--- config.mk ---
export PLATFORM = asap7
export DESIGN_NAME = rob_bypass_ctrl_flat
export DESIGN_NICKNAME = d
export VERILOG_FILES = /design/src/rtl/rob_pkg.sv /design/src/rtl/rob_bypass_ctrl_if.sv /design/src/rtl/rob_circ_ptr.sv /design/src/rtl/rob_bypass_ctrl.sv /design/src/flat_wrapper.sv
export SDC_FILE = /design/constraint.sdc
export NUM_CORES = 1
export LEC_CHECK = 0
export BUFFER_PORTS_ARGS = -buffer_cell BUFx2_ASAP7_75t_R
export CORE_MARGIN = 1
export CORE_UTILIZATION = 35
export CORNER = TC
export DETAILED_ROUTE_END_ITERATION = 10
export GPL_ROUTABILITY_DRIVEN = 0
export REMOVE_ABC_BUFFERS = 1
export SYNTH_ARGS = -nofsm -noshare
export SYNTH_HDL_FRONTEND = slang
export SYNTH_SLANG_ARGS = --single-unit
--- constraint.sdc ---
# times in ps, capacitances in fF
create_clock -name clk -period 320 [get_ports clk]
set_input_delay 32 -clock clk [delete_from_list [all_inputs] [get_ports clk]]
set_output_delay 32 -clock clk [all_outputs]
set_load 1 [all_outputs]
--- src/rtl/rob_pkg.sv ---
// Shared sizing constants and types for the ROB bypass controller.
package rob_pkg;
  localparam int NUM_REGISTERS     = 8;
  localparam int LOG_NUM_REGISTERS = 3;
  localparam int ROB_ENTRIES       = 8;
  localparam int LOG_ROB_ENTRIES   = 3;

  typedef logic [LOG_NUM_REGISTERS-1:0] reg_idx_t;
  typedef logic [LOG_ROB_ENTRIES-1:0]   rob_tag_t;
  typedef logic [LOG_ROB_ENTRIES:0]     rob_cnt_t;

  localparam rob_cnt_t ROB_FULL = rob_cnt_t'(ROB_ENTRIES);

  // What the ROB remembers per entry so a commit can find its rename-table slot.
  typedef struct packed {
    logic     has_dest;
    reg_idx_t dest;
  } rob_entry_t;
endpackage

--- src/rtl/rob_bypass_ctrl_if.sv ---
// Decode/commit handshake and rename-table port bundle for rob_bypass_ctrl.
interface rob_bypass_ctrl_if;
  import rob_pkg::*;

  logic     flush;
  logic     alloc_valid;
  logic     alloc_has_dest;
  reg_idx_t alloc_dest;
  logic     alloc_ready;
  rob_tag_t alloc_tag;
  logic     commit_valid;
  logic     lookup_valid;
  logic     lookup_ready;
  reg_idx_t src_a;
  reg_idx_t src_b;
  logic     a_pending;
  logic     b_pending;
  rob_tag_t a_tag;
  rob_tag_t b_tag;
  rob_cnt_t rob_count;
  reg_idx_t rf_ra;
  reg_idx_t rf_rb;
  rob_tag_t rf_a;
  rob_tag_t rf_b;
  rob_tag_t rf_d;
  reg_idx_t rf_writeAddr;
  logic     rf_writeEnable;

  modport slave (
    input  flush, alloc_valid, alloc_has_dest, alloc_dest, commit_valid,
           lookup_valid, src_a, src_b, rf_a, rf_b,
    output alloc_ready, alloc_tag, lookup_ready, a_pending, b_pending,
           a_tag, b_tag, rob_count, rf_ra, rf_rb, rf_d, rf_writeAddr,
           rf_writeEnable
  );

  modport master (
    output flush, alloc_valid, alloc_has_dest, alloc_dest, commit_valid,
           lookup_valid, src_a, src_b, rf_a, rf_b,
    input  alloc_ready, alloc_tag, lookup_ready, a_pending, b_pending,
           a_tag, b_tag, rob_count, rf_ra, rf_rb, rf_d, rf_writeAddr,
           rf_writeEnable
  );
endinterface

--- src/rtl/rob_circ_ptr.sv ---
// Circular pointer: increments modulo 2**WIDTH, synchronous clear wins over increment.
module rob_circ_ptr #(
  parameter int WIDTH = 3
) (
  input  logic             clk,
  input  logic             reset,
  input  logic             inc,
  input  logic             clear,
  output logic [WIDTH-1:0] ptr
);
  // NOTE: state registers use non-blocking assignments so every flop samples
  // pre-edge values regardless of process ordering.
  always_ff @(posedge clk or negedge reset) begin
    if (!reset)     ptr <= '0;
    else if (clear) ptr <= '0;
    else if (inc)   ptr <= ptr + WIDTH'(1);
  end
endmodule

--- src/rtl/rob_bypass_ctrl.sv ---
// Rename-table sequencer: in-order ROB tag allocation/retirement, per-register
// pending bits, and zero-latency source lookups through the external table.
module rob_bypass_ctrl
  import rob_pkg::*;
(
  input  logic               clk,
  input  logic               reset,
  rob_bypass_ctrl_if.slave   bus
);
  rob_tag_t                 head;
  rob_tag_t                 tail;
  rob_cnt_t                 count;
  logic [NUM_REGISTERS-1:0] pend;
  logic [NUM_REGISTERS-1:0] pend_next;
  rob_entry_t               rob_q [ROB_ENTRIES];
  rob_entry_t               head_entry;

  logic not_full, not_empty;
  logic alloc_accept, commit_accept;
  logic steal, set_pend, clear_pend;

  assign head_entry = rob_q[head];
  assign not_full   = (count != ROB_FULL);
  assign not_empty  = (count != '0);

  // Reset gating keeps the write port quiet while reset is held mid-cycle.
  assign alloc_accept  = reset && !bus.flush && bus.alloc_valid && not_full;
  assign commit_accept = reset && !bus.flush && bus.commit_valid && not_empty;
  assign steal         = commit_accept && head_entry.has_dest;
  assign set_pend      = alloc_accept && bus.alloc_has_dest;
  // A younger writer to the same register leaves a different tag in the table.
  assign clear_pend    = steal && (bus.rf_b == head);

  assign bus.alloc_ready    = not_full && !bus.flush;
  assign bus.alloc_tag      = tail;
  assign bus.rob_count      = count;
  assign bus.rf_writeEnable = set_pend;
  assign bus.rf_writeAddr   = bus.alloc_dest;
  assign bus.rf_d           = tail;
  assign bus.rf_ra          = bus.src_a;
  assign bus.rf_rb          = steal ? head_entry.dest : bus.src_b;
  assign bus.lookup_ready   = bus.lookup_valid && !steal;
  assign bus.a_pending      = pend[bus.src_a];
  assign bus.a_tag          = bus.rf_a;
  assign bus.b_pending      = pend[bus.src_b];
  assign bus.b_tag          = bus.rf_b;

  always_comb begin
    // NOTE: defaulting every comb output first guarantees no latch is inferred.
    pend_next = pend;
    if (clear_pend) pend_next[head_entry.dest] = 1'b0;
    // Applied after the clear so a same-register allocation keeps the bit set.
    if (set_pend)   pend_next[bus.alloc_dest]  = 1'b1;
  end

  rob_circ_ptr #(.WIDTH(LOG_ROB_ENTRIES)) u_head (
    .clk   (clk),
    .reset (reset),
    .inc   (commit_accept),
    .clear (bus.flush),
    .ptr   (head)
  );

  rob_circ_ptr #(.WIDTH(LOG_ROB_ENTRIES)) u_tail (
    .clk   (clk),
    .reset (reset),
    .inc   (alloc_accept),
    .clear (bus.flush),
    .ptr   (tail)
  );

  always_ff @(posedge clk or negedge reset) begin
    if (!reset)                             count <= '0;
    else if (bus.flush)                     count <= '0;
    else if (alloc_accept && !commit_accept) count <= count + rob_cnt_t'(1);
    else if (commit_accept && !alloc_accept) count <= count - rob_cnt_t'(1);
  end

  always_ff @(posedge clk or negedge reset) begin
    if (!reset)         pend <= '0;
    else if (bus.flush) pend <= '0;
    else                pend <= pend_next;
  end

  // NOTE: this small array is reset because commit reads has_dest of the head
  // entry, and an unknown value there would corrupt the pending bits.
  always_ff @(posedge clk or negedge reset) begin
    if (!reset) begin
      for (int i = 0; i < ROB_ENTRIES; i++) rob_q[i] <= '0;
    end else if (alloc_accept) begin
      rob_q[tail] <= '{has_dest: bus.alloc_has_dest, dest: bus.alloc_dest};
    end
  end
endmodule
--- src/flat_wrapper.sv ---
// flat-port wrapper written by rule: the top's interface ports become plain ports
module rob_bypass_ctrl_flat import rob_pkg::*;
  (clk, reset, bus_flush, bus_alloc_valid, bus_alloc_has_dest, bus_alloc_dest, bus_commit_valid, bus_lookup_valid, bus_src_a, bus_src_b, bus_rf_a, bus_rf_b, bus_alloc_ready, bus_alloc_tag, bus_lookup_ready, bus_a_pending, bus_b_pending, bus_a_tag, bus_b_tag, bus_rob_count, bus_rf_ra, bus_rf_rb, bus_rf_d, bus_rf_writeAddr, bus_rf_writeEnable);
  rob_bypass_ctrl_if bus_i ();
  input  logic clk;
  input  logic reset;
  input wire logic [$bits(bus_i.flush)-1:0] bus_flush;
  input wire logic [$bits(bus_i.alloc_valid)-1:0] bus_alloc_valid;
  input wire logic [$bits(bus_i.alloc_has_dest)-1:0] bus_alloc_has_dest;
  input wire logic [$bits(bus_i.alloc_dest)-1:0] bus_alloc_dest;
  input wire logic [$bits(bus_i.commit_valid)-1:0] bus_commit_valid;
  input wire logic [$bits(bus_i.lookup_valid)-1:0] bus_lookup_valid;
  input wire logic [$bits(bus_i.src_a)-1:0] bus_src_a;
  input wire logic [$bits(bus_i.src_b)-1:0] bus_src_b;
  input wire logic [$bits(bus_i.rf_a)-1:0] bus_rf_a;
  input wire logic [$bits(bus_i.rf_b)-1:0] bus_rf_b;
  output wire logic [$bits(bus_i.alloc_ready)-1:0] bus_alloc_ready;
  output wire logic [$bits(bus_i.alloc_tag)-1:0] bus_alloc_tag;
  output wire logic [$bits(bus_i.lookup_ready)-1:0] bus_lookup_ready;
  output wire logic [$bits(bus_i.a_pending)-1:0] bus_a_pending;
  output wire logic [$bits(bus_i.b_pending)-1:0] bus_b_pending;
  output wire logic [$bits(bus_i.a_tag)-1:0] bus_a_tag;
  output wire logic [$bits(bus_i.b_tag)-1:0] bus_b_tag;
  output wire logic [$bits(bus_i.rob_count)-1:0] bus_rob_count;
  output wire logic [$bits(bus_i.rf_ra)-1:0] bus_rf_ra;
  output wire logic [$bits(bus_i.rf_rb)-1:0] bus_rf_rb;
  output wire logic [$bits(bus_i.rf_d)-1:0] bus_rf_d;
  output wire logic [$bits(bus_i.rf_writeAddr)-1:0] bus_rf_writeAddr;
  output wire logic [$bits(bus_i.rf_writeEnable)-1:0] bus_rf_writeEnable;
  assign bus_i.flush = bus_flush;
  assign bus_i.alloc_valid = bus_alloc_valid;
  assign bus_i.alloc_has_dest = bus_alloc_has_dest;
  assign bus_i.alloc_dest = bus_alloc_dest;
  assign bus_i.commit_valid = bus_commit_valid;
  assign bus_i.lookup_valid = bus_lookup_valid;
  assign bus_i.src_a = bus_src_a;
  assign bus_i.src_b = bus_src_b;
  assign bus_i.rf_a = bus_rf_a;
  assign bus_i.rf_b = bus_rf_b;
  assign bus_alloc_ready = bus_i.alloc_ready;
  assign bus_alloc_tag = bus_i.alloc_tag;
  assign bus_lookup_ready = bus_i.lookup_ready;
  assign bus_a_pending = bus_i.a_pending;
  assign bus_b_pending = bus_i.b_pending;
  assign bus_a_tag = bus_i.a_tag;
  assign bus_b_tag = bus_i.b_tag;
  assign bus_rob_count = bus_i.rob_count;
  assign bus_rf_ra = bus_i.rf_ra;
  assign bus_rf_rb = bus_i.rf_rb;
  assign bus_rf_d = bus_i.rf_d;
  assign bus_rf_writeAddr = bus_i.rf_writeAddr;
  assign bus_rf_writeEnable = bus_i.rf_writeEnable;
  rob_bypass_ctrl u_core (.clk(clk), .reset(reset), .bus(bus_i));
endmodule
--- asap7_excerpts/config.mk ---
# Some lines of asap7/config.mk
# The design's config.mk overrides what is set with ?=.
export DONT_USE_CELLS          = *x1p*_ASAP7* *xp*_ASAP7*
export DONT_USE_CELLS          += SDF* ICG*
export IO_PLACER_H             ?= M4
export IO_PLACER_V             ?= M5
export PLACE_DENSITY ?= 0.60
export MIN_ROUTING_LAYER       ?= M2
export MIN_CLK_ROUTING_LAYER   ?= M4
export MAX_ROUTING_LAYER       ?= M7
--- asap7_excerpts/tech.lef ---
# Some lines of asap7/lef/asap7_tech_1x_201209.lef
LAYER M2
  TYPE ROUTING ;
  DIRECTION HORIZONTAL ;
  WIDTH 0.018 ;
  PITCH 0.045 0.036 ;
END M2
LAYER M3
  TYPE ROUTING ;
  DIRECTION VERTICAL ;
  PITCH 0.036 ;
  WIDTH 0.018 ;
END M3
LAYER M4
  TYPE ROUTING ;
  DIRECTION HORIZONTAL ;
  PITCH 0.048 ;
  WIDTH 0.024 ;
END M4
LAYER M5
  TYPE ROUTING ;
  DIRECTION VERTICAL ;
  PITCH 0.048 ;
  WIDTH 0.024 ;
END M5
LAYER M6
  TYPE ROUTING ;
  DIRECTION HORIZONTAL ;
  PITCH 0.064 ;
  WIDTH 0.032 ;
END M6
LAYER M7
  TYPE ROUTING ;
  DIRECTION VERTICAL ;
  PITCH 0.064 ;
  WIDTH 0.032 ;
  TYPE ROUTING ;
  DIRECTION VERTICAL ;
END M7
# Some lines of asap7/lef/asap7sc7p5t_28_R_1x_220121a.lef
SITE asap7sc7p5t
  CLASS CORE ;
  SIZE 0.054 BY 0.270 ;
END asap7sc7p5t
--- asap7_excerpts/setRC.tcl ---
# Some lines of asap7/setRC.tcl
# Resistance in kohm and capacitance in fF, per um of wire. Final timing uses extracted values instead.
set_layer_rc -layer M2 -resistance 4.62311E-02 -capacitance 1.84542E-01
set_layer_rc -layer M3 -resistance 3.63251E-02 -capacitance 1.53955E-01
set_layer_rc -layer M4 -resistance 2.03083E-02 -capacitance 1.89434E-01
set_layer_rc -layer M5 -resistance 1.93005E-02 -capacitance 1.71593E-01
set_layer_rc -layer M6 -resistance 1.18619E-02 -capacitance 1.76146E-01
set_layer_rc -layer M7 -resistance 1.25311E-02 -capacitance 1.47030E-01
set_wire_rc -signal -resistance 3.23151E-02 -capacitance 1.73323E-01
set_wire_rc -clock -resistance 5.13971E-02 -capacitance 1.44549E-01
--- asap7_excerpts/cells.lib ---
/* Excerpt of the cell library that the flow read, with its values unchanged. Cells: for some kinds
   of gate, the type with the most total area after synthesis (run 1). It also covers part of the
   worst setup path after layout (run 1). Some of that path's arcs have their delay table, with only
   the index points near the path's slews and loads. Where several tables fit an arc's edges, the
   slowest sets its delay; tables that set no delay on this path are left out. Units and nominal
   conditions, the same in each file, are given once. Other cells, attributes and tables are
   omitted. */
/* asap7/lib/NLDM/asap7sc7p5t_AO_RVT_TT_nldm_211120.lib.gz */
library (asap7sc7p5t_AO_RVT_TT_nldm_211120) {
  delay_model : table_lookup;
  capacitive_load_unit (1,ff);
  leakage_power_unit : "1pW";
  time_unit : "1ps";
  voltage_unit : "1V";
  input_threshold_pct_fall : 50;
  input_threshold_pct_rise : 50;
  nom_temperature : 25;
  nom_voltage : 0.7;
  output_threshold_pct_fall : 50;
  output_threshold_pct_rise : 50;
  slew_lower_threshold_pct_fall : 10;
  slew_lower_threshold_pct_rise : 10;
  slew_upper_threshold_pct_fall : 90;
  slew_upper_threshold_pct_rise : 90;
  operating_conditions (PVT_0P7V_25C) {
    process : 1;
    temperature : 25;
    voltage : 0.7;
  }
  lu_table_template (delay_template_7x7_x1) {
    variable_1 : input_net_transition;
    variable_2 : total_output_net_capacitance;
  }
  cell (AO21x1_ASAP7_75t_R) {
    area : 0.08748;
    pin (Y) {
      direction : output;
      function : "(A1 * A2) + (B)";
      timing () {
        related_pin : "B";
        timing_sense : positive_unate;
        timing_type : combinational;
        when : "(!A1 * A2)";
        cell_rise (delay_template_7x7_x1) {
          index_1 ("10, 20");
          index_2 ("0.72, 1.44");
          values ( \
            "15.5146, 18.6053", \
            "18.483, 21.5831" \
          );
        }
      }
    }
    pin (A1) {
      direction : input;
      capacitance : 0.556025;
    }
    pin (A2) {
      direction : input;
      capacitance : 0.57002;
    }
    pin (B) {
      direction : input;
      capacitance : 0.570737;
    }
  }
}
/* asap7/lib/NLDM/asap7sc7p5t_INVBUF_RVT_TT_nldm_220122.lib.gz */
library (asap7sc7p5t_INVBUF_RVT_TT_nldm_211120) {
  lu_table_template (delay_template_7x7_x1) {
    variable_1 : input_net_transition;
    variable_2 : total_output_net_capacitance;
  }
  cell (BUFx6f_ASAP7_75t_R) {
    area : 0.1458;
    pin (Y) {
      direction : output;
      function : "A";
      timing () {
        related_pin : "A";
        timing_sense : positive_unate;
        timing_type : combinational;
        cell_fall (delay_template_7x7_x1) {
          index_1 ("10, 20, 40");
          index_2 ("5.76, 11.52, 23.04");
          values ( \
            "19.9362, 23.7036, 30.4251", \
            "23.4789, 27.2467, 33.9522", \
            "29.6023, 33.501, 40.2615" \
          );
        }
      }
    }
    pin (A) {
      direction : input;
      capacitance : 1.20287;
    }
  }
}
/* asap7/lib/NLDM/asap7sc7p5t_OA_RVT_TT_nldm_211120.lib.gz */
library (asap7sc7p5t_OA_RVT_TT_nldm_211120) {
  cell (OA21x2_ASAP7_75t_R) {
    area : 0.10206;
    leakage_power () {
      value : 177.822;
    }
    pin (Y) {
      direction : output;
      function : "(A1 * B) + (A2 * B)";
    }
    pin (A1) {
      direction : input;
      capacitance : 0.554684;
    }
    pin (A2) {
      direction : input;
      capacitance : 0.584891;
    }
    pin (B) {
      direction : input;
      capacitance : 0.572654;
    }
  }
}
/* asap7/lib/NLDM/asap7sc7p5t_SEQ_RVT_TT_nldm_220123.lib */
library (asap7sc7p5t_SEQ_RVT_TT_nldm_220123) {
  lu_table_template (delay_template_7x7) {
    variable_1 : input_net_transition;
    variable_2 : total_output_net_capacitance;
  }
  cell (DFFASRHQNx1_ASAP7_75t_R) {
    area : 0.37908;
    leakage_power () {
      value : 288.555;
    }
    pin (QN) {
      direction : output;
      function : "IQN";
      timing () {
        related_pin : "CLK";
        timing_sense : non_unate;
        timing_type : rising_edge;
        cell_fall (delay_template_7x7) {
          index_1 ("20, 40");
          index_2 ("0.72, 1.44");
          values ( \
            "57.3852, 63.2169", \
            "63.0432, 68.8819" \
          );
        }
      }
    }
    pin (CLK) {
      direction : input;
      capacitance : 0.462899;
    }
    pin (D) {
      direction : input;
      capacitance : 0.561679;
    }
    pin (RESETN) {
      direction : input;
      capacitance : 0.73979;
    }
    pin (SETN) {
      direction : input;
      capacitance : 1.07945;
    }
    ff (IQN,IQNN) {
      clear : "!SETN";
      clocked_on : "CLK";
      next_state : "!D";
      preset : "!RESETN";
    }
  }
}
/* asap7/lib/NLDM/asap7sc7p5t_SIMPLE_RVT_TT_nldm_211120.lib.gz */
library (asap7sc7p5t_SIMPLE_RVT_TT_nldm_211120) {
  lu_table_template (delay_template_7x7_x1) {
    variable_1 : input_net_transition;
    variable_2 : total_output_net_capacitance;
  }
  cell (AND2x4_ASAP7_75t_R) {
    area : 0.1458;
    pin (Y) {
      direction : output;
      function : "(A * B)";
      timing () {
        related_pin : "B";
        timing_sense : positive_unate;
        timing_type : combinational;
        cell_fall (delay_template_7x7_x1) {
          index_1 ("10, 20");
          index_2 ("2.88, 5.76");
          values ( \
            "19.9531, 23.0185", \
            "23.5853, 26.6441" \
          );
        }
      }
    }
    pin (A) {
      direction : input;
      capacitance : 1.02282;
    }
    pin (B) {
      direction : input;
      capacitance : 0.986417;
    }
  }
  cell (NAND2x1_ASAP7_75t_R) {
    area : 0.08748;
    leakage_power () {
      value : 91.2355;
    }
    pin (Y) {
      direction : output;
      function : "(!A) + (!B)";
    }
    pin (A) {
      direction : input;
      capacitance : 0.990183;
    }
    pin (B) {
      direction : input;
      capacitance : 0.990331;
    }
  }
  cell (NOR2x1_ASAP7_75t_R) {
    area : 0.08748;
    pin (Y) {
      direction : output;
      function : "(!A * !B)";
      timing () {
        related_pin : "A";
        timing_sense : negative_unate;
        timing_type : combinational;
        cell_rise (delay_template_7x7_x1) {
          index_1 ("5, 10, 20");
          index_2 ("0.72, 1.44");
          values ( \
            "9.49606, 12.3667", \
            "11.0345, 13.9278", \
            "13.4771, 16.6966" \
          );
        }
      }
    }
    pin (A) {
      direction : input;
      capacitance : 1.00136;
    }
    pin (B) {
      direction : input;
      capacitance : 1.01718;
    }
  }
  cell (OR4x1_ASAP7_75t_R) {
    area : 0.10206;
    pin (Y) {
      direction : output;
      function : "(A) + (B) + (C) + (D)";
      timing () {
        related_pin : "C";
        timing_sense : positive_unate;
        timing_type : combinational;
        cell_fall (delay_template_7x7_x1) {
          index_1 ("10, 20");
          index_2 ("0.72, 1.44");
          values ( \
            "37.0221, 41.0928", \
            "39.0437, 43.1296" \
          );
        }
      }
    }
    pin (A) {
      direction : input;
      capacitance : 0.596175;
    }
    pin (B) {
      direction : input;
      capacitance : 0.551855;
    }
    pin (C) {
      direction : input;
      capacitance : 0.547777;
    }
    pin (D) {
      direction : input;
      capacitance : 0.567232;
    }
  }
}
Use of the excerpt's cells after synthesis (run 1):

Instances and area
* DFFASRHQNx1: count 50, area 18.954 um^2
* NAND2x1: count 38, area 3.324 um^2
* OA21x2: count 27, area 2.756 um^2
* AO21x1: count 31, area 2.712 um^2
* NOR2x1: count 22, area 1.925 um^2
* OR4x1: count 6, area 0.612 um^2
* BUFx6f: count 3, area 0.437 um^2
* other types (25): count 185, area 16.577 um^2
* total: count 362, area 47.298 um^2

Cell delays on the worst setup path of the routed design (run 1):

With extracted wires. A load is pins plus wire; the timer also models wire resistance, so a delay can differ from the table's value at that load.

* path kind: register to output
* launch clock arrival: 57.3 ps

Arcs
* DFFASRHQNx1: timing arc CLK -> QN, edges rise -> fall, input wire delay 0.0 ps, input slew 27.5 ps, load 1.25 fF, cell delay 63.8 ps
* BUFx6f: timing arc A -> Y, edges fall -> fall, input wire delay 0.1 ps, input slew 25.8 ps, load 8.13 fF, cell delay 26.2 ps
* AND2x4: timing arc B -> Y, edges fall -> fall, input wire delay 1.6 ps, input slew 16.1 ps, load 0.73 fF, cell delay 19.9 ps
* AO21x1: timing arc B -> Y, edges fall -> fall, input wire delay 0.1 ps, input slew 7.0 ps, load 0.67 fF, cell delay 21.1 ps
* AO222x2: timing arc A1 -> Y, edges fall -> fall, input wire delay 0.1 ps, input slew 9.8 ps, load 0.70 fF, cell delay 41.3 ps
* OR4x1: timing arc C -> Y, edges fall -> fall, input wire delay 0.1 ps, input slew 12.9 ps, load 1.43 fF, cell delay 41.5 ps
* BUFx6f: timing arc A -> Y, edges fall -> fall, input wire delay 0.1 ps, input slew 19.3 ps, load 8.59 fF, cell delay 24.5 ps
* NOR2x1: timing arc A -> Y, edges fall -> rise, input wire delay 1.1 ps, input slew 16.0 ps, load 0.87 fF, cell delay 13.1 ps
* AO21x1: timing arc B -> Y, edges rise -> rise, input wire delay 0.1 ps, input slew 16.7 ps, load 0.59 fF, cell delay 16.9 ps
* BUFx2: timing arc A -> Y, edges rise -> rise, input wire delay 0.0 ps, input slew 9.9 ps, load 1.27 fF, cell delay 18.5 ps

* data arrival time: 347.5 ps
* required time: 288.0 ps
* setup slack: -59.5 ps

==> results.json, run 1 <==
{
  "outcome": "finished, violations left",
  "violations": "setup timing",
  "slew_viol_final": 0,
  "io-pin-count": 52,
  "die_w_um": 13.6,
  "avgViaCountPerCell": 6.44,
  "crit_start": "u_core.u_head.ptr[0]",
  "avgRoutedWirePerCell_um": 1.79,
  "synth.avg_cell_area_um2": 0.131,
  "finalSetupViolCount": 4,
  "syn_to_final_growth_pct": 17.7,
  "cp-start-kind": "flip-flop",
  "internal_power_w": 0.000331,
  "layout-drive-gt1-share_pct": 36.2,
  "total_power_w": 0.000528,
  "max_freq_ghz": 2.64,
  "core.rowCount": 42,
  "cts_buffers": 5,
  "final_core_util_pct": 42.5,
  "grt_max_degree": 36,
  "fin_worst_skew_ps": 4.14,
  "fin_area_um2": 55.7,
  "finalHoldViolCount": 0,
  "totalWireLength_um": 958,
  "drtIter0Drc": 67,
  "fin_ws_ps": -59.5,
  "grt_overflow_total": 0,
  "firstDrtPassIters": 4,
  "ys_seq_area_share_pct": 40.1,
  "cp_max_fo": 9,
  "maxSlewHeadroom_pct": 62.4,
  "hold_start": "bus_alloc_has_dest",
  "cts_tree": "done",
  "path_clk_slew_ps": 29,
  "synth.distinct_cells": 32,
  "ys_warn_count": 1,
  "rr_startpoint": "u_core.bus.rob_count[2]",
  "ant_nets": 0,
  "vias": 3439,
  "worst_pin_slew_ps": 120,
  "io_buffer_count": 45,
  "hp-class": "input pin to flip-flop",
  "htreeDepth": 2,
  "cts_sinks": 50,
  "syn_area_um2": 47.3,
  "clockPowerShare_pct": 18.0,
  "core-area_um2": 131,
  "p_comb_share_pct": 46.5,
  "syn_inst": 362,
  "fin_crit_sh_pct": 119,
  "place_area_um2": 53.7,
  "n_antenna_cell": 0,
  "drc": 0,
  "synth_seq_cells": 50,
  "netSwitchingFraction_pct": 37.3,
  "drv_cap": 0,
  "switching_power_w": 0.000197,
  "peakVddDrop_uv": 3400,
  "rsz0062_at_grt": "yes",
  "end_kind": "output pin",
  "dp_hpwl_um": 733,
  "power.density_nw_per_um2": 9480,
  "grt_pass1_wl_um": 1520,
  "grt_pass1_vias": 3090,
  "seqPwrFrac_pct": 35.5,
  "die_h_um": 13.6,
  "grt_usage_pct": 6.39,
  "cts-root-buf": "BUFx4",
  "die_area_um2": 186,
  "crit_arrival_ps": 347,
  "ctsLongestPathBuffers": 2,
  "min_period_ps": 379,
  "p_leak_nw": 43.5,
  "clk_latency_ps": 58,
  "nets": 472,
  "cp_data_required_time_ps": 288,
  "start_util_pct": 36.1,
  "path_class": "flip-flop to output pin"
}
layout by cell type (no fill, tap or decap), drive strengths merged:
master / count
AO222: 1
AND4: 5
AND3: 16
AND2: 15
OR2: 2
OR4: 6
OA21: 27
NAND3: 2
AO22: 1
AO21: 32
OA211: 17
OAI22: 1
AOI21: 6
TIEHI: 50
FA: 1
OAI21: 5
AND5: 1
OA31: 2
XNOR2: 7
OA221: 1
BUF: 77
AOI221: 2
NAND2: 38
NOR2: 22
DFFASRHQN: 50
OR3: 23
INV: 40
final timing paths:
kind | end | cells past startpoint | slack (ps)
worst max-delay path | bus_rf_rb[2] | 9 | -59
worst max register to register | u_core.rob_q[18] | 7 | 7
max in group asynchronous | u_core.u_head.ptr[2] | 3 | 255
worst min-delay path | u_core.rob_q[31] | 2 | 2
min in group asynchronous | u_core.u_tail.ptr[0] | 3 | 8
worst min register to register | u_core.pend[3] | 1 | 66
critical path, cell delays in order, from the launching register on:
cell,delay [ps]
DFFASRHQNx1,64
BUFx6f,26
AND2x4,20
AO21x1,21
AO222x2,41
OR4x1,42
BUFx6f,25
NOR2x1,13
AO21x1,17
BUFx2,18
logic make-up after synthesis:
kind of cell	share of synthesized area (%)
xor gates and xnor gates	2.37
other	0.0925
AOI/OAI and AO/OA	21.9
and+or+nand+nor	24.8
adders and majority gates	0.432
buffers and inverters	10.4
DFF	40.1
metrics by stage:
stage	cells	hold slack (ps)	setup slack [ps]	setup TNS [ps]
after floorplan	371	10.8	-60.5	-590
after global placement	518	34.7	4.10	0
after detailed placement	518	34.8	0.528	0
after CTS	530	1.74	-63.7	-233
after global routing	534	1.08	-70.2	-274
final	534	2.39	-59.5	-225
registers in the layout, indices dropped and copies added (netlist names):
register              cells
u_core.pend               8
u_core.bus.rob_count      4
u_core.u_head.ptr         3
u_core.u_tail.ptr         3
u_core.rob_q             32
synth_stat cells, drive strengths merged:
library cell | instances | share of area (%)
OA31 | 2 | 0.92
OA21 | 27 | 5.8
AOI221 | 2 | 0.86
OR4 | 6 | 1.3
OA221 | 1 | 0.49
AND3 | 16 | 3.0
AND5 | 1 | 0.25
FA | 1 | 0.43
AND4 | 5 | 1.1
NAND3 | 2 | 0.68
AO21 | 32 | 5.9
NOR2 | 22 | 4.1
AO22 | 1 | 0.28
OR3 | 23 | 4.3
OR2 | 2 | 0.37
OA211 | 17 | 4.2
AND2 | 15 | 2.8
TIEHI | 1 | 0.092
INV | 38 | 3.6
AOI21 | 6 | 1.5
AO222 | 1 | 0.37
OAI21 | 5 | 1.2
BUF | 40 | 6.7
OAI22 | 1 | 0.31
NAND2 | 38 | 7.0
DFFASRHQN | 50 | 40
XNOR2 | 7 | 2.4
routing by layer:
metal	wire [um]	vias up	track usage, %
M1	-	1318	-
M4	76	34	1.82
M3	469	167	12.9
M6	0	0	0.0701
M5	26	4	1.60
M2	384	1916	14.8
M7	0	-	0
power groups by stage:
| stage | combinational (W) | sequential [W] | clock [W] |
|---|---|---|---|
| floorplan | 0.000156 | 0.000195 | 0 |
| global placement | 0.000224 | 0.000190 | 0 |
| detailed placement | 0.000225 | 0.000190 | 0 |
| CTS | 0.000230 | 0.000186 | 0.0000971 |
| global route | 0.000257 | 0.000188 | 0.000102 |
| finish | 0.000245 | 0.000187 | 0.0000952 |
cell type report:
class | instances | area [um^2]
fillers | 671 | 75.4
multi-input cells | 233 | 23.8
flip-flops and latches | 50 | 19.0
repair buffers | 71 | 5.80
well taps | 84 | 2.45
tie cells | 50 | 2.19
inverters | 38 | 1.74
clock buffers | 6 | 0.583
clock inverters | 2 | 0.160
timing repair:
item / 4_1_cts / 5_1_grt
hold buffers: 3 / 0
gates resized for setup: 3 / 12
pin swaps: 0 / 2
hold endpoints to repair: 7 / 0
setup buffers: 1 / 5
endpoints found under the setup margin: 4 / 19
(Power assumes the default switching activity.)
==> run 2: changes to the inputs <==
Settings changed: CELL_PAD_IN_SITES_DETAIL_PLACEMENT set to 0, CELL_PAD_IN_SITES_GLOBAL_PLACEMENT set to 2, CORE_UTILIZATION 35 to 34, PLACE_DENSITY set to 0.88.
==> results.json, run 2 (synthesis results as in run 1) <==
{
  "io_buffer_count": 45,
  "finalSetupViolCount": 4,
  "finalHoldViolCount": 0,
  "fin_area_um2": 55.5,
  "p_leak_nw": 43.0,
  "avgViaCountPerCell": 6.44,
  "layout-drive-gt1-share_pct": 35.3,
  "largest_reg_flops": 32,
  "cp-start-kind": "flip-flop",
  "regMostFlops": "u_core.rob_q",
  "grt_overflow_total": 0,
  "fin_crit_sh_pct": 121,
  "start_util_pct": 34.8,
  "cp_max_fo": 6,
  "grt_use_m2_pct": 15.0,
  "syn_to_final_growth_pct": 17.3,
  "grt_pass1_vias": 3172,
  "fin_worst_skew_ps": 3.96,
  "fill_cells": 704,
  "layoutNonFillerInstCount": 533,
  "peakVddDrop_uv": 3630,
  "drtIter0Drc": 93,
  "cts_buffers": 5,
  "firstDrtPassIters": 3,
  "slew_viol_final": 0,
  "nets": 469,
  "place_ws_ps": -12.9,
  "die_h_um": 13.8,
  "worst_pin_slew_ps": 139,
  "ctsLongestPathBuffers": 2,
  "place_area_um2": 53.3,
  "htreeDepth": 2,
  "cp_data_required_time_ps": 288,
  "cts_tree": "done",
  "crit_arrival_ps": 356,
  "min_period_ps": 388,
  "grtUsagem3_pct": 12.3,
  "drv_cap": 0,
  "die_area_um2": 190,
  "totalWireLength_um": 973,
  "cts-root-buf": "BUFx4",
  "power.density_nw_per_um2": 9540,
  "n_antenna_cell": 0,
  "layout_common_cells": "DFFASRHQNx1 (50), TIEHIx1 (50), BUFx2 (43)",
  "io-pin-count": 52,
  "clk_latency_ps": 60,
  "fin_ws_ps": -67.7,
  "grt_pass1_wl_um": 1570,
  "core-area_um2": 136,
  "avgRoutedWirePerCell_um": 1.83,
  "die_w_um": 13.8,
  "core.rowCount": 43,
  "grtUsagem4_pct": 1.62,
  "vias": 3435,
  "max_freq_ghz": 2.58,
  "grt_max_degree": 45,
  "grt-busiest-layer": "M2",
  "cts_sinks": 50,
  "path_clk_slew_ps": 28,
  "rsz0062_at_grt": "yes",
  "outcome": "finished, violations left",
  "violations": "setup timing",
  "dp_hpwl_um": 721,
  "grt_usage_pct": 6.24,
  "path_class": "flip-flop to output pin",
  "hp-class": "input pin to flip-flop",
  "ant_nets": 0,
  "maxSlewHeadroom_pct": 56.4,
  "placed_cells": 516,
  "end_kind": "output pin",
  "drc": 0
}
==> run 2: final timing paths <==
kind,from,to,slack [ps],cells after the start
min,bus_alloc_has_dest,u_core.rob_q[31],3,2
min in group asynchronous,reset,u_core.u_tail.ptr[0],8,3
min reg2reg,u_core.pend[3],u_core.pend[3],66,1
max,u_core.u_head.ptr[0],bus_rf_rb[0],-68,7
max reg2reg,u_core.u_head.ptr[0],u_core.pend[1],4,8
max in group asynchronous,reset,u_core.u_head.ptr[2],251,3
==> run 2: cell type report <==
class	instances	area [um^2]	share of cell area, %
flip-flops and latches	50	19.0	34.2
clock buffers	6	0.714	1.29
multi-input cells	235	23.8	43.0
inverters	38	1.74	3.13
repair buffers	66	5.35	9.65
well taps	86	2.51	4.52
clock inverters	2	0.190	0.342
tie cells	50	2.19	3.94
==> run 2: power breakdown <==
group | switching [W] | internal (W) | total (W)
logic | 0.000111 | 0.000121 | 0.000232
registers | 0.0000221 | 0.000166 | 0.000188
clock network | 0.0000637 | 0.0000452 | 0.000109
total | 0.000197 | 0.000332 | 0.000529
==> run 2: per-layer routing <==
metal  vias to the layer above  routed length [um]
M3                         169                 476
M2                        1917                 405
M1                        1317                   -
M6                           0                   0
M7                           -                   0
M5                           4                  26
M4                          28                  64
==> run 2: metrics by stage <==
stage	utilization [%]	total power [W]	setup TNS, ps	hold slack [ps]
after global routing	40.8	0.000551	-313	0.348
after detailed placement	39.2	0.000408	-36.3	36.8
after floorplan	-	0.000350	-590	10.8
final	40.8	0.000529	-251	2.68
after global placement	39.2	0.000406	-16.8	37.0
after CTS	40.1	0.000519	-260	1.22
==> run 2: worst max-delay path, cell delays in order, from the launching register on <==
cell,delay (ps)
DFFASRHQNx1,84
AND2x2,34
AO21x1,22
AO222x2,45
OR4x2,57
NOR2x1,18
AO21x1,19
BUFx3,17
==> run 2: what timing repair did <==
action / in CTS / in global routing
setup buffers: 0 / 5
resized for setup: 5 / 13
cloned: 1 / 1
pin swaps: 2 / 6
hold buffers: 3 / 0
hold endpoints to repair: 8 / 0
endpoints found under the setup margin: 5 / 11
==> run 3: changes to the inputs <==
Settings changed: SETUP_SLACK_MARGIN set to 50.0.
==> results.json, run 3 (synthesis results as in run 1) <==
{
  "outcome": "finished, violations left",
  "violations": "setup timing",
  "cp-start-kind": "flip-flop",
  "core.rowCount": 43,
  "crit_start": "u_core.u_head.ptr[0]",
  "cts-root-buf": "BUFx4",
  "rrSetupSlack_ps": -14,
  "totalWireLength_um": 1010,
  "route.layer.m2.wl_um": 418,
  "ctsLongestPathBuffers": 2,
  "htreeDepth": 2,
  "cts_buffers": 5,
  "internal_power_w": 0.000370,
  "syn_to_final_growth_pct": 24.3,
  "r2r_cells": 9,
  "cts_tree": "done",
  "drtIter0Drc": 76,
  "fin_area_um2": 58.8,
  "drv_cap": 0,
  "finalHoldViolCount": 0,
  "grt_pass1_vias": 3311,
  "peakVddDrop_uv": 3790,
  "holdWs_ps": 4.03,
  "hold-path-cell-count": 2,
  "cp_max_fo": 5,
  "r2r-end": "u_core.pend[2]",
  "path_class": "flip-flop to output pin",
  "vias": 3576,
  "min_period_ps": 382,
  "worstHoldEndpoint": "u_core.rob_q[13]",
  "cp_data_required_time_ps": 288,
  "clk_latency_ps": 60,
  "io_buffer_count": 45,
  "drc": 0,
  "avgRoutedWirePerCell_um": 1.81,
  "finalSetupViolCount": 11,
  "place_area_um2": 53.3,
  "rsz0062_at_grt": "yes",
  "hp-class": "input pin to flip-flop",
  "netSwitchingFraction_pct": 36.0,
  "grt_overflow_total": 0,
  "maxSlewHeadroom_pct": 55.7,
  "end_kind": "output pin",
  "layout_common_cells": "DFFASRHQNx1 (50), TIEHIx1 (50), BUFx2 (41)",
  "nets": 492,
  "grt_max_degree": 45,
  "fin_crit_sh_pct": 119,
  "p_comb_share_pct": 48.8,
  "max_freq_ghz": 2.62,
  "worst_pin_slew_ps": 142,
  "place_ws_ps": -12.9,
  "io-pin-count": 52,
  "largest_reg_flops": 32,
  "die_w_um": 13.8,
  "grt_usage_pct": 6.52,
  "fin_worst_skew_ps": 3.92,
  "p_leak_nw": 49.3,
  "hold_start": "bus_alloc_dest[1]",
  "avgViaCountPerCell": 6.43,
  "path_clk_slew_ps": 30,
  "crit_arrival_ps": 350,
  "cts_sinks": 50,
  "fin_ws_ps": -61.7,
  "core-area_um2": 136,
  "ant_nets": 0,
  "layout-drive-gt1-share_pct": 40.4,
  "dp_hpwl_um": 721,
  "switching_power_w": 0.000208,
  "n_antenna_cell": 0,
  "rr_startpoint": "u_core.u_head.ptr[0]",
  "slew_viol_final": 0,
  "regMostFlops": "u_core.rob_q",
  "m3_length_um": 497,
  "die_area_um2": 190,
  "firstDrtPassIters": 4,
  "wl_m4_um": 65,
  "seqPwrFrac_pct": 32.2,
  "start_util_pct": 34.8,
  "grt_pass1_wl_um": 1630,
  "power.density_nw_per_um2": 9830,
  "clockPowerShare_pct": 19.0,
  "die_h_um": 13.8
}
[run 3: cell count changes in the layout (fill, tap and decap cells not counted), sizes merged]
cell	delta
BUF	+23
[run 3: repair_timing]
item                                   CTS  global route
setup buffers                           18             8
setup endpoints to repair               52            54
hold buffers                             3             1
endpoints found under the hold margin    8             1
gates resized for setup                 39            11
gates cloned                             2             0
pin swaps                               25            18
[run 3: how the worst max path moves through the flow]
| stage | endpoint | slack, ps | cells after the start |
|---|---|---|---|
| after detailed placement | bus_rf_rb[0] | -13 | 7 |
| final | bus_rf_rb[0] | -62 | 8 |
| after CTS | bus_rf_rb[0] | -65 | 8 |
| after floorplan | u_core.pend[2] | -61 | 6 |
| after global routing | bus_rf_rb[0] | -73 | 8 |
| after global placement | bus_rf_rb[0] | -9 | 7 |
[run 3: layout make-up]
type / count / area [um^2]
fillers: 693 / 77.3
multi-input cells: 235 / 24.7
flip-flops and latches: 50 / 19.0
repair buffers: 89 / 7.83
well taps: 86 / 2.51
tie cells: 50 / 2.19
inverters: 38 / 1.74
clock buffers: 6 / 0.714
clock inverters: 2 / 0.190
[run 3: worst max-delay path, stage by stage, from the launching register on]
cell and delay, ps:
DFFASRHQNx1 65, BUFx3 29, AND2x4 20, AO21x1 21
AO222x2 43, OR4x2 57, NOR2x1 18, AO21x1 19
BUFx3 17
[run 3: power by group through the flow]
stage | combinational [W] | clock (W) | sequential [W]
global route | 0.000296 | 0.000117 | 0.000188
global placement | 0.000215 | 0 | 0.000191
floorplan | 0.000156 | 0 | 0.000195
CTS | 0.000263 | 0.000112 | 0.000186
finish | 0.000282 | 0.000110 | 0.000186
detailed placement | 0.000216 | 0 | 0.000191
[run 3: per-stage QoR]
| stage | util, % | power, W | cells | setup TNS [ps] |
|---|---|---|---|---|
| floorplan | - | 0.000350 | 371 | -590 |
| global placement | 39.2 | 0.000406 | 516 | -16.8 |
| detailed placement | 39.2 | 0.000408 | 516 | -36.3 |
| CTS | 42.3 | 0.000560 | 547 | -238 |
| global route | 43.2 | 0.000600 | 556 | -392 |
| finish | 43.2 | 0.000578 | 556 | -274 |
[run 3: layer usage]
layer | global-route usage (%) | share of wire (%) | up-vias
M1 | - | - | 1364
M2 | 15.3 | 41 | 2007
M3 | 13.2 | 49 | 171
M4 | 1.62 | 6.4 | 30
M5 | 1.62 | 2.6 | 4
M6 | 0.0657 | 0 | 0
M7 | 0 | 0 | -
